[config.mk]
export PLATFORM = ihp-sg13g2
export DESIGN_NAME = alu_ctrl_seq
export DESIGN_NICKNAME = d
export VERILOG_FILES = /design/src/rtl/alu_ctrl_pkg.sv /design/src/rtl/alu_ctrl_seq_muldiv.sv /design/src/rtl/alu_ctrl_seq.sv
export SDC_FILE = /design/constraint.sdc
export NUM_CORES = 1
export LEC_CHECK = 0
export ABC_AREA = 1
export BUFFER_PORTS_ARGS = -buffer_cell sg13g2_buf_2
export CORE_AREA = 18 18 81 84
export CTS_CLUSTER_DIAMETER = 60
export DETAILED_ROUTE_END_ITERATION = 10
export DIE_AREA = 0 0 99 102
export GPL_ROUTABILITY_DRIVEN = 0
export HOLD_SLACK_MARGIN = 0.12
export PLACE_DENSITY = 0.78
export SETUP_SLACK_MARGIN = 0.4
export SLEW_MARGIN = 20
export SYNTH_ARGS = -nofsm -noshare
export SYNTH_HDL_FRONTEND = slang
export SYNTH_SLANG_ARGS = --single-unit
export TNS_END_PERCENT = 10
[constraint.sdc]
create_clock -name clk_i -period 0.8 [get_ports clk_i]
set_input_delay 0 -clock clk_i [delete_from_list [all_inputs] [get_ports clk_i]]
set_output_delay 0 -clock clk_i [all_outputs]
set_load 0.01 [all_outputs]
[src/rtl/alu_ctrl_pkg.sv]
// Shared encodings for the bulbul ALU control sequencer: instruction classes,
// ALU control codes, M-extension func3 values, FSM states and the base-ISA
// field decoder used by the top level.
package alu_ctrl_pkg;

  localparam logic [2:0] AOP_R   = 3'b000;
  localparam logic [2:0] AOP_I   = 3'b001;
  localparam logic [2:0] AOP_BR  = 3'b010;
  localparam logic [2:0] AOP_JAL = 3'b011;
  localparam logic [2:0] AOP_LD  = 3'b100;
  localparam logic [2:0] AOP_ST  = 3'b101;
  localparam logic [2:0] AOP_LUI = 3'b110;
  localparam logic [2:0] AOP_BAD = 3'b111;

  localparam logic [4:0] ALUC_ADD  = 5'b00000;
  localparam logic [4:0] ALUC_SUB  = 5'b01000;
  localparam logic [4:0] ALUC_SRA  = 5'b01101;
  localparam logic [4:0] ALUC_BEQ  = 5'b10000;
  localparam logic [4:0] ALUC_BNE  = 5'b10001;
  localparam logic [4:0] ALUC_BLT  = 5'b10100;
  localparam logic [4:0] ALUC_BGE  = 5'b10101;
  localparam logic [4:0] ALUC_BLTU = 5'b10110;
  localparam logic [4:0] ALUC_BGEU = 5'b10111;
  localparam logic [4:0] ALUC_JAL  = 5'b11111;

  localparam logic [2:0] F3_MUL    = 3'b000;
  localparam logic [2:0] F3_MULH   = 3'b001;
  localparam logic [2:0] F3_MULHSU = 3'b010;
  localparam logic [2:0] F3_MULHU  = 3'b011;
  localparam logic [2:0] F3_DIV    = 3'b100;
  localparam logic [2:0] F3_DIVU   = 3'b101;
  localparam logic [2:0] F3_REM    = 3'b110;
  localparam logic [2:0] F3_REMU   = 3'b111;

  typedef enum logic [1:0] {
    ST_IDLE = 2'd0,
    ST_CALC = 2'd1,
    ST_DONE = 2'd2
  } state_e;

  typedef struct packed {
    logic       illegal;
    logic [4:0] aluc;
    logic       is_m;
  } dec_t;

  // Base-ISA decode; illegal combinations always leave aluc at ALUC_ADD (zero).
  function automatic dec_t decode(input logic [2:0] aop, input logic [2:0] f3,
                                  input logic [1:0] f7);
    dec_t d;
    d.illegal = 1'b0;
    d.aluc    = ALUC_ADD;
    d.is_m    = 1'b0;
    case (aop)
      AOP_R, AOP_I: begin
        if (f7[0]) begin
          if (aop == AOP_R) d.is_m = 1'b1;
          else d.illegal = 1'b1;
        end else if (f7[1] && (f3 != 3'b000) && (f3 != 3'b101)) begin
          d.illegal = 1'b1;
        end else if ((aop == AOP_I) && (f3 == 3'b000)) begin
          d.aluc = ALUC_ADD;
        end else begin
          d.aluc = {1'b0, f7[1], f3};
        end
      end
      AOP_BR: begin
        if ((f3 == 3'b010) || (f3 == 3'b011)) d.illegal = 1'b1;
        else d.aluc = {2'b10, f3};
      end
      AOP_JAL: d.aluc = ALUC_JAL;
      AOP_BAD: d.illegal = 1'b1;
      default: d.aluc = ALUC_ADD;
    endcase
    return d;
  endfunction

endpackage

[src/rtl/alu_ctrl_seq_muldiv.sv]
// muldiv_iter: iterative RV M-extension datapath. Converts operands to
// magnitudes, runs one shift-add (multiply) or restoring (divide) step per
// step_i, detects the divide fast-path cases and applies the sign fix-up.
// res_o is the result as it will be after the current step (or the fast-path
// result while start_i is high), so the parent can latch it on the edge that
// enters DONE.
module muldiv_iter
  import alu_ctrl_pkg::*;
#(
  parameter int XLEN = 32
) (
  input  logic            clk_i,
  input  logic            start_i,
  input  logic            step_i,
  input  logic [2:0]      func3_i,
  input  logic [XLEN-1:0] rs1_i,
  input  logic [XLEN-1:0] rs2_i,
  output logic            fast_o,
  output logic [XLEN-1:0] res_o
);

  logic signed [XLEN-1:0] rs1_s, rs2_s;
  logic                   is_div, sgn_a, sgn_b, neg_a, neg_b;
  logic [XLEN-1:0]        mag_a, mag_b, fast_res;
  logic                   div_zero, div_ovf;

  logic [2:0]      op_q;
  logic            neg_q, neg_r_q;
  logic [XLEN-1:0] dvs_q, hi_q, lo_q;

  logic [XLEN:0]     sum, rem_sh, diff;
  logic              ge;
  logic [XLEN-1:0]   hi_s, lo_s, quo, rem;
  logic [2*XLEN-1:0] prod, prod_f, fin_res;

  assign rs1_s = rs1_i;
  assign rs2_s = rs2_i;

  // Operand signedness, magnitudes and divide special-case detection
  always_comb begin
    is_div   = func3_i[2];
    sgn_a    = is_div ? !func3_i[0] : (func3_i != F3_MULHU);
    sgn_b    = is_div ? !func3_i[0] : ((func3_i == F3_MUL) || (func3_i == F3_MULH));
    neg_a    = sgn_a && (rs1_s < 0);
    neg_b    = sgn_b && (rs2_s < 0);
    mag_a    = neg_a ? -rs1_i : rs1_i;
    mag_b    = neg_b ? -rs2_i : rs2_i;
    div_zero = is_div && (rs2_i == '0);
    div_ovf  = is_div && !func3_i[0] && (rs1_i == {1'b1, {(XLEN-1){1'b0}}}) && (&rs2_i);
    fast_o   = div_zero || div_ovf;
    if (div_zero) fast_res = func3_i[1] ? rs1_i : '1;
    else          fast_res = func3_i[1] ? '0 : rs1_i;
  end

  // One iteration: shift-add for multiply, restoring subtract for divide
  always_comb begin
    sum    = {1'b0, hi_q} + {1'b0, (lo_q[0] ? dvs_q : '0)};
    rem_sh = {hi_q, lo_q[XLEN-1]};
    diff   = rem_sh - {1'b0, dvs_q};
    ge     = !diff[XLEN];
    if (op_q[2]) begin
      hi_s = ge ? diff[XLEN-1:0] : rem_sh[XLEN-1:0];
      lo_s = {lo_q[XLEN-2:0], ge};
    end else begin
      {hi_s, lo_s} = {sum, lo_q[XLEN-1:1]};
    end
  end

  // Sign fix-up and result selection
  always_comb begin
    prod   = {hi_s, lo_s};
    prod_f = neg_q ? -prod : prod;
    quo    = neg_q ? -lo_s : lo_s;
    rem    = neg_r_q ? -hi_s : hi_s;
    case (op_q)
      F3_MUL:                       fin_res = {{XLEN{1'b0}}, prod_f[XLEN-1:0]};
      F3_MULH, F3_MULHSU, F3_MULHU: fin_res = {{XLEN{1'b0}}, prod_f[2*XLEN-1:XLEN]};
      F3_DIV, F3_DIVU:              fin_res = {{XLEN{1'b0}}, quo};
      default:                      fin_res = {{XLEN{1'b0}}, rem};
    endcase
    res_o = (start_i && fast_o) ? fast_res : fin_res[XLEN-1:0];
  end

  // Datapath registers: load magnitudes on start, iterate while stepping
  always_ff @(posedge clk_i) begin
    if (start_i) begin
      op_q    <= func3_i;
      neg_q   <= neg_a ^ neg_b;
      neg_r_q <= neg_a;
      hi_q    <= '0;
      dvs_q   <= is_div ? mag_b : mag_a;
      lo_q    <= is_div ? mag_a : mag_b;
    end else if (step_i) begin
      hi_q <= hi_s;
      lo_q <= lo_s;
    end
  end

endmodule

[src/rtl/alu_ctrl_seq.sv]
// alu_ctrl_seq: registered ALU control decoder with an optional iterative
// M-extension unit. Build macro BULBUL_MULDIV_EN enables multiply/divide;
// without it R-type ops with func7[0]=1 are flagged illegal and the block
// never stalls.
module alu_ctrl_seq
  import alu_ctrl_pkg::*;
#(
  parameter int XLEN = 32
) (
  input  logic            clk_i,
  input  logic            rst_i,
  input  logic            valid_i,
  output logic            ready_o,
  input  logic            flush_i,
  input  logic [2:0]      aluop_i,
  input  logic [2:0]      func3_i,
  input  logic [1:0]      func7_i,
  input  logic [XLEN-1:0] rs1_i,
  input  logic [XLEN-1:0] rs2_i,
  output logic            aluc_valid_o,
  output logic [4:0]      aluc_o,
  output logic            illegal_o,
  output logic            md_valid_o,
  output logic [XLEN-1:0] md_result_o
);

  dec_t dec;
  logic accept, issue_aluc, issue_illegal;

  assign dec = decode(aluop_i, func3_i, func7_i);

`ifdef BULBUL_MULDIV_EN
  localparam int CNT_W = $clog2(XLEN);

  state_e          state_q, state_d;
  logic [CNT_W-1:0] cnt_q;
  logic            take_m, fast, finish;
  logic [XLEN-1:0] md_res;

  assign ready_o       = (state_q != ST_CALC);
  assign accept        = valid_i && ready_o && !flush_i;
  assign take_m        = accept && dec.is_m;
  assign issue_aluc    = accept && !dec.is_m;
  assign issue_illegal = dec.illegal;
  assign finish        = (state_q == ST_CALC) && !flush_i && (cnt_q == '0);
  assign md_valid_o    = (state_q == ST_DONE);

  muldiv_iter #(.XLEN(XLEN)) u_muldiv (
    .clk_i   (clk_i),
    .start_i (take_m),
    .step_i  (state_q == ST_CALC),
    .func3_i (func3_i),
    .rs1_i   (rs1_i),
    .rs2_i   (rs2_i),
    .fast_o  (fast),
    .res_o   (md_res)
  );

  // Next state: flush wins; IDLE and DONE both accept new work
  always_comb begin
    state_d = state_q;
    case (state_q)
      ST_CALC: begin
        if (flush_i)            state_d = ST_IDLE;
        else if (cnt_q == '0)   state_d = ST_DONE;
      end
      default: begin
        if (take_m) state_d = fast ? ST_DONE : ST_CALC;
        else        state_d = ST_IDLE;
      end
    endcase
  end

  // FSM state, iteration counter and held M-extension result
  always_ff @(posedge clk_i) begin
    if (rst_i) begin
      state_q     <= ST_IDLE;
      cnt_q       <= '0;
      md_result_o <= '0;
    end else begin
      state_q <= state_d;
      if (take_m && !fast)                        cnt_q <= CNT_W'(XLEN-1);
      else if ((state_q == ST_CALC) && (cnt_q != '0)) cnt_q <= cnt_q - 1'b1;
      if (finish || (take_m && fast)) md_result_o <= md_res;
    end
  end
`else
  logic unused_md;

  assign ready_o       = 1'b1;
  assign accept        = valid_i && !flush_i;
  assign issue_aluc    = accept;
  assign issue_illegal = dec.illegal || dec.is_m;
  assign md_valid_o    = 1'b0;
  assign md_result_o   = '0;
  assign unused_md     = ^{rs1_i, rs2_i};
`endif

  // Registered decode result, one-cycle pulse per accepted non-M op
  always_ff @(posedge clk_i) begin
    if (rst_i) begin
      aluc_valid_o <= 1'b0;
      illegal_o    <= 1'b0;
      aluc_o       <= ALUC_ADD;
    end else begin
      aluc_valid_o <= issue_aluc;
      illegal_o    <= issue_aluc && issue_illegal;
      if (issue_aluc) aluc_o <= issue_illegal ? ALUC_ADD : dec.aluc;
    end
  end

endmodule

[ihp-sg13g2_excerpts/config.mk]
# Excerpt of ihp-sg13g2/config.mk
# The design's config.mk overrides what is set with ?=.
export DONT_USE_CELLS += \
sg13g2_lgcp_1 \
sg13g2_sighold \
sg13g2_slgcp_1 \
sg13g2_dfrbp_2
export MIN_ROUTING_LAYER    ?= Metal2
export MAX_ROUTING_LAYER    ?= Metal5
[ihp-sg13g2_excerpts/tech.lef]
# Excerpt of ihp-sg13g2/lef/sg13g2_tech.lef
LAYER Metal1
  TYPE ROUTING ;
  DIRECTION HORIZONTAL ;
  PITCH 0.42 ;
  WIDTH 0.16 ;
END Metal1
LAYER Metal2
  TYPE ROUTING ;
  DIRECTION VERTICAL ;
  PITCH 0.48 ;
  WIDTH 0.20 ;
END Metal2
LAYER Metal3
  TYPE ROUTING ;
  DIRECTION HORIZONTAL ;
  PITCH 0.42 ;
  WIDTH 0.20 ;
END Metal3
LAYER Metal4
  TYPE ROUTING ;
  DIRECTION VERTICAL ;
  PITCH 0.48 ;
  WIDTH 0.20 ;
END Metal4
LAYER Metal5
  TYPE ROUTING ;
  DIRECTION HORIZONTAL ;
  PITCH 0.42 ;
  WIDTH 0.20 ;
END Metal5
# Excerpt of ihp-sg13g2/lef/sg13g2_stdcell.lef
SITE CoreSite
  CLASS CORE ;
  SIZE 0.48 BY 3.78 ;
END CoreSite
[ihp-sg13g2_excerpts/setRC.tcl]
# Excerpt of ihp-sg13g2/setRC.tcl
# Resistance in kohm and capacitance in pF, per um of wire. Final timing uses extracted values instead.
set_layer_rc -layer Metal2 -resistance 2.53519E-03 -capacitance 1.69121E-04
set_layer_rc -layer Metal3 -resistance 1.54329E-03 -capacitance 1.82832E-04
set_layer_rc -layer Metal4 -resistance 6.31424E-04 -capacitance 1.66454E-04
set_layer_rc -layer Metal5 -resistance 6.84051E-04 -capacitance 8.57431E-05
set_wire_rc -signal -resistance 2.07259E-03 -capacitance 1.73072E-04
set_wire_rc -clock -resistance 2.48603E-03 -capacitance 1.44812E-04
[ihp-sg13g2_excerpts/cells.lib]
/* Parts of the Liberty data used for synthesis and timing (excerpt, values as in the source).
   Cells: for some kinds of gate, the type with the most instances after synthesis. Some cells of
   the worst setup path after synthesis are included. Some of that path's arcs have their delay
   table, in full. Of an arc's conditions, only those that set its delay on the path are kept. Other
   cells, attributes and tables are omitted. */
/* ihp-sg13g2/lib/sg13g2_stdcell_typ_1p20V_25C.lib */
library (sg13g2_stdcell_typ_1p20V_25C) {
  delay_model : table_lookup;
  capacitive_load_unit (1,pf);
  leakage_power_unit : "1pW";
  time_unit : "1ns";
  voltage_unit : "1V";
  input_threshold_pct_fall : 50;
  input_threshold_pct_rise : 50;
  nom_temperature : 25;
  nom_voltage : 1.2;
  output_threshold_pct_fall : 50;
  output_threshold_pct_rise : 50;
  slew_lower_threshold_pct_fall : 20;
  slew_lower_threshold_pct_rise : 20;
  slew_upper_threshold_pct_fall : 80;
  slew_upper_threshold_pct_rise : 80;
  operating_conditions (sg13g2_stdcell_typ_1p20V_25C) {
    process : 1;
    temperature : 25;
    voltage : 1.2;
  }
  lu_table_template (TIMING_DELAY_7x7ds1) {
    variable_1 : input_net_transition;
    variable_2 : total_output_net_capacitance;
  }
  cell (sg13g2_a21oi_1) {
    area : 9.072;
    cell_leakage_power : 114.477;
    pin (Y) {
      direction : "output";
      function : "!((A1*A2)+B1)";
    }
    pin (A1) {
      direction : "input";
      capacitance : 0.00301392;
      rise_capacitance : 0.00298592;
      fall_capacitance : 0.00304192;
    }
    pin (A2) {
      direction : "input";
      capacitance : 0.00304949;
      rise_capacitance : 0.00309582;
      fall_capacitance : 0.00300316;
    }
    pin (B1) {
      direction : "input";
      capacitance : 0.00287829;
      rise_capacitance : 0.0029488;
      fall_capacitance : 0.00280779;
    }
  }
  cell (sg13g2_a21oi_2) {
    area : 14.5152;
    pin (Y) {
      direction : "output";
      function : "!((A1*A2)+B1)";
      timing () {
        related_pin : "B1";
        timing_sense : negative_unate;
        timing_type : combinational;
        when : "(A1 * !A2)";
        cell_rise (TIMING_DELAY_7x7ds1) {
          index_1 ("0.0186, 0.0966, 0.174, 0.3294, 0.6408, 1.263, 2.5074");
          index_2 ("0.001, 0.0468, 0.078, 0.1296, 0.216, 0.36, 0.6");
          values ( \
            "0.0401992, 0.177198, 0.267732, 0.416975, 0.666553, 1.08196, 1.77466", \
            "0.0660543, 0.212434, 0.303201, 0.452871, 0.702881, 1.11871, 1.81278", \
            "0.0811689, 0.246335, 0.338157, 0.487712, 0.737717, 1.15453, 1.84717", \
            "0.101726, 0.305888, 0.406276, 0.560024, 0.810386, 1.22611, 1.91903", \
            "0.129708, 0.396979, 0.519972, 0.694218, 0.957056, 1.37613, 2.06865", \
            "0.166471, 0.522301, 0.680492, 0.899651, 1.20706, 1.66057, 2.36242", \
            "0.214104, 0.6855, 0.900527, 1.18816, 1.58371, 2.13, 2.91472" \
          );
        }
      }
    }
    pin (A1) {
      direction : "input";
      capacitance : 0.00581304;
      rise_capacitance : 0.00575811;
      fall_capacitance : 0.00586796;
    }
    pin (A2) {
      direction : "input";
      capacitance : 0.00608028;
      rise_capacitance : 0.00617136;
      fall_capacitance : 0.0059892;
    }
    pin (B1) {
      direction : "input";
      capacitance : 0.00564011;
      rise_capacitance : 0.00578165;
      fall_capacitance : 0.00549856;
    }
  }
  cell (sg13g2_buf_1) {
    area : 7.2576;
    cell_leakage_power : 110.317;
    pin (X) {
      direction : "output";
      function : "A";
    }
    pin (A) {
      direction : "input";
      capacitance : 0.00226339;
      rise_capacitance : 0.00229273;
      fall_capacitance : 0.00223405;
    }
  }
  cell (sg13g2_dfrbpq_1) {
    area : 48.9888;
    cell_leakage_power : 510.516;
    pin (Q) {
      direction : "output";
      function : "IQ";
    }
    pin (CLK) {
      direction : "input";
      capacitance : 0.00276968;
      rise_capacitance : 0.00296935;
      fall_capacitance : 0.00253673;
    }
    pin (D) {
      direction : "input";
      capacitance : 0.00141962;
      rise_capacitance : 0.00140953;
      fall_capacitance : 0.00142972;
    }
    pin (RESET_B) {
      direction : "input";
      capacitance : 0.00508666;
      rise_capacitance : 0.00509659;
      fall_capacitance : 0.00507838;
    }
    ff (IQ,IQN) {
      clear : "RESET_B'";
      clocked_on : "CLK";
      next_state : "D";
    }
  }
  cell (sg13g2_inv_1) {
    area : 5.4432;
    cell_leakage_power : 63.0032;
    pin (Y) {
      direction : "output";
      function : "!(A)";
    }
    pin (A) {
      direction : "input";
      capacitance : 0.00286745;
      rise_capacitance : 0.0029192;
      fall_capacitance : 0.00281571;
    }
  }
  cell (sg13g2_nor2b_2) {
    area : 12.7008;
    pin (Y) {
      direction : "output";
      function : "!(A+!B_N)";
      timing () {
        related_pin : "B_N";
        timing_sense : positive_unate;
        timing_type : combinational;
        cell_rise (TIMING_DELAY_7x7ds1) {
          index_1 ("0.0186, 0.0966, 0.174, 0.3294, 0.6408, 1.263, 2.5074");
          index_2 ("0.001, 0.0468, 0.078, 0.1296, 0.216, 0.36, 0.6");
          values ( \
            "0.0785573, 0.213982, 0.30378, 0.452294, 0.700361, 1.11411, 1.80351", \
            "0.116584, 0.252127, 0.34221, 0.490906, 0.739416, 1.15316, 1.84362", \
            "0.14183, 0.278166, 0.368214, 0.51686, 0.765546, 1.17908, 1.86885", \
            "0.178896, 0.316831, 0.406917, 0.555457, 0.803968, 1.21797, 1.90772", \
            "0.230183, 0.372619, 0.462722, 0.611102, 0.859727, 1.27363, 1.96328", \
            "0.299348, 0.451771, 0.541562, 0.690273, 0.938432, 1.35275, 2.04218", \
            "0.39223, 0.563752, 0.653312, 0.801278, 1.05065, 1.46385, 2.15312" \
          );
        }
      }
    }
    pin (A) {
      direction : "input";
      capacitance : 0.00567165;
      rise_capacitance : 0.00582798;
      fall_capacitance : 0.00551533;
    }
    pin (B_N) {
      direction : "input";
      capacitance : 0.00268047;
      rise_capacitance : 0.00272502;
      fall_capacitance : 0.00263592;
    }
  }
  cell (sg13g2_o21ai_1) {
    area : 9.072;
    cell_leakage_power : 126.64;
    pin (Y) {
      direction : "output";
      function : "!((A1+A2)*B1)";
    }
    pin (A1) {
      direction : "input";
      capacitance : 0.00337155;
      rise_capacitance : 0.00346418;
      fall_capacitance : 0.00327892;
    }
    pin (A2) {
      direction : "input";
      capacitance : 0.0033406;
      rise_capacitance : 0.00352754;
      fall_capacitance : 0.00315366;
    }
    pin (B1) {
      direction : "input";
      capacitance : 0.00320963;
      rise_capacitance : 0.00329962;
      fall_capacitance : 0.00311964;
    }
  }
}
; The excerpt's cells in the synthesized netlist
[synth_cell_usage]
columns = cell, count, total_area_um2
row1 = buf_1, 34, 246.8
row2 = dfrbpq_1, 7, 342.9
row3 = o21ai_1, 7, 63.5
row4 = a21oi_1, 5, 45.4
row5 = inv_1, 5, 27.2
row6 = a21oi_2, 2, 29.0
row7 = nor2b_2, 1, 12.7
row8 = other types (15), 25, 215.9
row9 = all cells, 86, 983.4

; Worst setup path after synthesis, arc by arc
; No wires, ideal clock.
[synth_launch]
path_kind = in2reg
port_arrival_ns = 0.0000
[synth_path_arcs]
columns = cell, pins, edges, input_slew_ns, output_load_pF, cell_delay_ns, out_arrival_ns
row1 = nor2b_2, B_N -> Y, rise -> rise, 0.0000, 0.0234, 0.1358, 0.1358
row2 = inv_2, A -> Y, rise -> fall, 0.1132, 0.0083, 0.0503, 0.1860
row3 = a21oi_2, B1 -> Y, fall -> rise, 0.0347, 0.0177, 0.0961, 0.2821
row4 = inv_2, A -> Y, rise -> fall, 0.1000, 0.0055, 0.0429, 0.3250
row5 = a21oi_2, B1 -> Y, fall -> rise, 0.0286, 0.0062, 0.0592, 0.3842
row6 = a21oi_1, A2 -> Y, rise -> fall, 0.0531, 0.0014, 0.0583, 0.4425
[synth_capture]
t_arrival_ns = 0.4425
t_required_ns = 0.6758
slack_ns = 0.2332

==> results.md <==
- Starting DRT DRC Count: 19
- Yosys top cell area share: 0.349
- Largest net degree at the start of global routing: 6
- Status: finished, violations left
- Antenna Cells: 0
- Startpoint Class: flop
- Core box area: 4010 um^2
- Arrival time worst endpoint: 0.59 ns
- Vias/cell: 3.76
- Area Overhead vs Synth: 38.7%
- Cell Rows: 17
- Commonest non-fill, non-tap cell in the layout: tielo
- Routed length on Metal2: 1300 um
- Cell taking the most area after synthesis: dfrbpq_1
- Most frequent cells in the layout: 33 x tielo, 18 x buf_2, 10 x buf_1
- Reg2Reg Setup Slack: 0.24 ns
- Vias in the first global route: 496
- Drc violations: 0
- Dpl cells: 111
- Max-Cap Viols: 0
- Sequential area share after synthesis: 0.349
- GR Overflow Total: 0
- Slowest cell on crit path: dfrbpq_1
- Leak: 166 nW
- Routed WL: 2370 um
- Port Buffer Count: 18
- CTS root buf: buf_2
- Tapcells: 0
- Final hold viol count: 1
- Metal3 routed WL: 1060 um
- GRT Util Overall: 0.0325
- Worst Hold Class: in2reg
- Synth Cell Area: 983 um^2
- Clk sinks: 7
- CP cell instances: o21ai_1, a21o_1, a21oi_2
- Setup CP Type: reg2reg
- Starting Density: 0.245
- Routed vias: 466
- Reg2Reg Launch Point: aluc_o[1]$_SDFFE_PP0P_
- Hold Crit Depth: 2
- Post-route antenna net violation count: 0
- Min-delay src: rst_i
- CTS Buffer Depth: 2
- Die area: 10100 um^2
- Period minus WS final: 0.556 ns
- Crit share post-route: 0.696
- Synth area leaders: dfrbpq_1 35%, buf_1 25%, o21ai_1 6.5%
- F_max: 1800 MHz
- Die height: 102 um
- Pins over their fanout limit: 0
- Peak supply drop: 2.05 mV
- Metal4 WL: 5 um
- Worst R2R Path Depth: 3
- Avg Inst Size Synth: 11.4 um^2
- Layout Cells excl Fill: 124
- Final net count: 201
- Final setup violating endpoints: 0
- CTS buffer count: 3
- CP Data Required Time: 0.83 ns
- Slew Limit Fails: 0
- Clock latency on the worst-skew pair: 0.15 ns
- Worst Hold Slack: -0.0272 ns
- Crit path largest cell delay: 0.19 ns
- CTS clk-pin slew, worst paths: 0.04 ns
- Post-Synthesis Cells: 86
- RSZ-0062 raised after global routing: yes
- Number of iterations in the first detailed-routing pass: 4
- Unique cell type count in the Yosys netlist: 22
- Hold endpoint: aluc_valid_o$_SDFF_PP0_
- Global-route wire length before repair: 3460 um
- Share of layout cells above drive strength 1: 0.258
- Slew HR: 0.942
- Setup Skew: 0 ns
- Worst-Margin Slew: 0.146 ns
- Ys Warns: 1
- Reg-to-Reg End: aluc_o[1]$_SDFFE_PP0P_
- Initial antenna violation count: 0
- CP Capture Type: flop
- Die X-Extent: 99 um
- CP max FO: 2
- Seq cells post-synth: 7
- H-tree lvl count: 1
- Final TNS setup: 0 ns
- TritonCTS clock tree: built
- Io pins: 117
- Dpl hpwl: 2080 um
- PwrDens: 596 nW/um^2
- Failing checks: hold timing
- Routed WL per cell: 19.1 um
area by class of cell:
class / count / area (um^2)
inverters: 8 / 59.9
multi-input cells: 35 / 337
clock buffers: 3 / 27.2
tie cells: 41 / 298
fillers: 293 / 2650
flip-flops and latches: 7 / 343
repair buffers: 29 / 294
clock inverters: 1 / 5.44
sequential cells by signal, summed over array words and instances, names as in the netlist:
register / flops
aluc_o: 5
aluc_valid_o: 1
illegal_o: 1
synth_stat cells:
library cell and number:
a21oi_2 2, nand2b_1 2, nand2_2 1, tielo 1
o21ai_1 7, nor3_1 1, inv_1 5, inv_2 2
a22oi_1 1, a21o_1 1, nor2_2 1, nand2_1 4
or2_1 1, nor2b_1 1, buf_1 34, nand3_1 3
nor2_1 4, dfrbpq_1 7, inv_4 1, tiehi 1
a21oi_1 5, nor2b_2 1
worst max path at each step:
| stage | start | endpoint | slack, ns | depth (start not counted) |
|---|---|---|---|---|
| detailed placement | func3_i[2] | aluc_o[3]$_SDFFE_PP0P_ | 0.07 | 6 |
| global placement | func3_i[2] | aluc_o[3]$_SDFFE_PP0P_ | 0.08 | 6 |
| CTS | aluc_o[1]$_SDFFE_PP0P_ | aluc_o[1]$_SDFFE_PP0P_ | 0.26 | 3 |
| global route | func3_i[1] | aluc_o[2]$_SDFFE_PP0P_ | 0.20 | 8 |
| finish | aluc_o[1]$_SDFFE_PP0P_ | aluc_o[1]$_SDFFE_PP0P_ | 0.24 | 3 |
| floorplan | valid_i | aluc_o[1]$_SDFFE_PP0P_ | 0.24 | 6 |
where the power goes:
part | internal [mW] | switching, mW
clock | 0.0776 | 0.0769
combinational | 0.0621 | 0.0970
sequential | 0.494 | 0.00499
timing repair:
action	4_1_cts	5_1_grt
pin swaps	6	1
setup endpoints to repair	13	13
resized for setup	6	1
setup buffers	4	5
endpoints found under the hold margin	7	7
kinds of logic after synthesis:
| family | Yosys count | synth area share |
|---|---|---|
| buffers and inverters | 42 | 0.304 |
| other | 2 | 0.0148 |
| and+or+nand+nor | 19 | 0.168 |
| DFF | 7 | 0.349 |
| AOI/OAI and AO/OA | 16 | 0.164 |
worst max-delay path, delay by kind of cell, from the launching register on:
family / cells / cell delay (ns)
compound gates: 3 / 0.25
flops: 1 / 0.19
routing by layer:
metal	global-route usage	up-vias	share of wire
Metal1	-	279	-
Metal2	0.0860	185	0.55
Metal3	0.0479	2	0.45
Metal4	0	0	0.0021
Metal5	0	-	0
through the flow:
stage | utilization | cell area [um^2] | setup slack (ns) | total power [mW]
detailed placement | 0.299 | 1200 | 0.0714 | 0.632
global placement | 0.299 | 1200 | 0.0837 | 0.630
global route | 0.340 | 1360 | 0.196 | 0.860
finish | 0.340 | 1360 | 0.244 | 0.813
floorplan | - | 1270 | 0.239 | 0.616
CTS | 0.328 | 1320 | 0.255 | 0.800
Note: power is estimated with default switching activity, not from simulation.
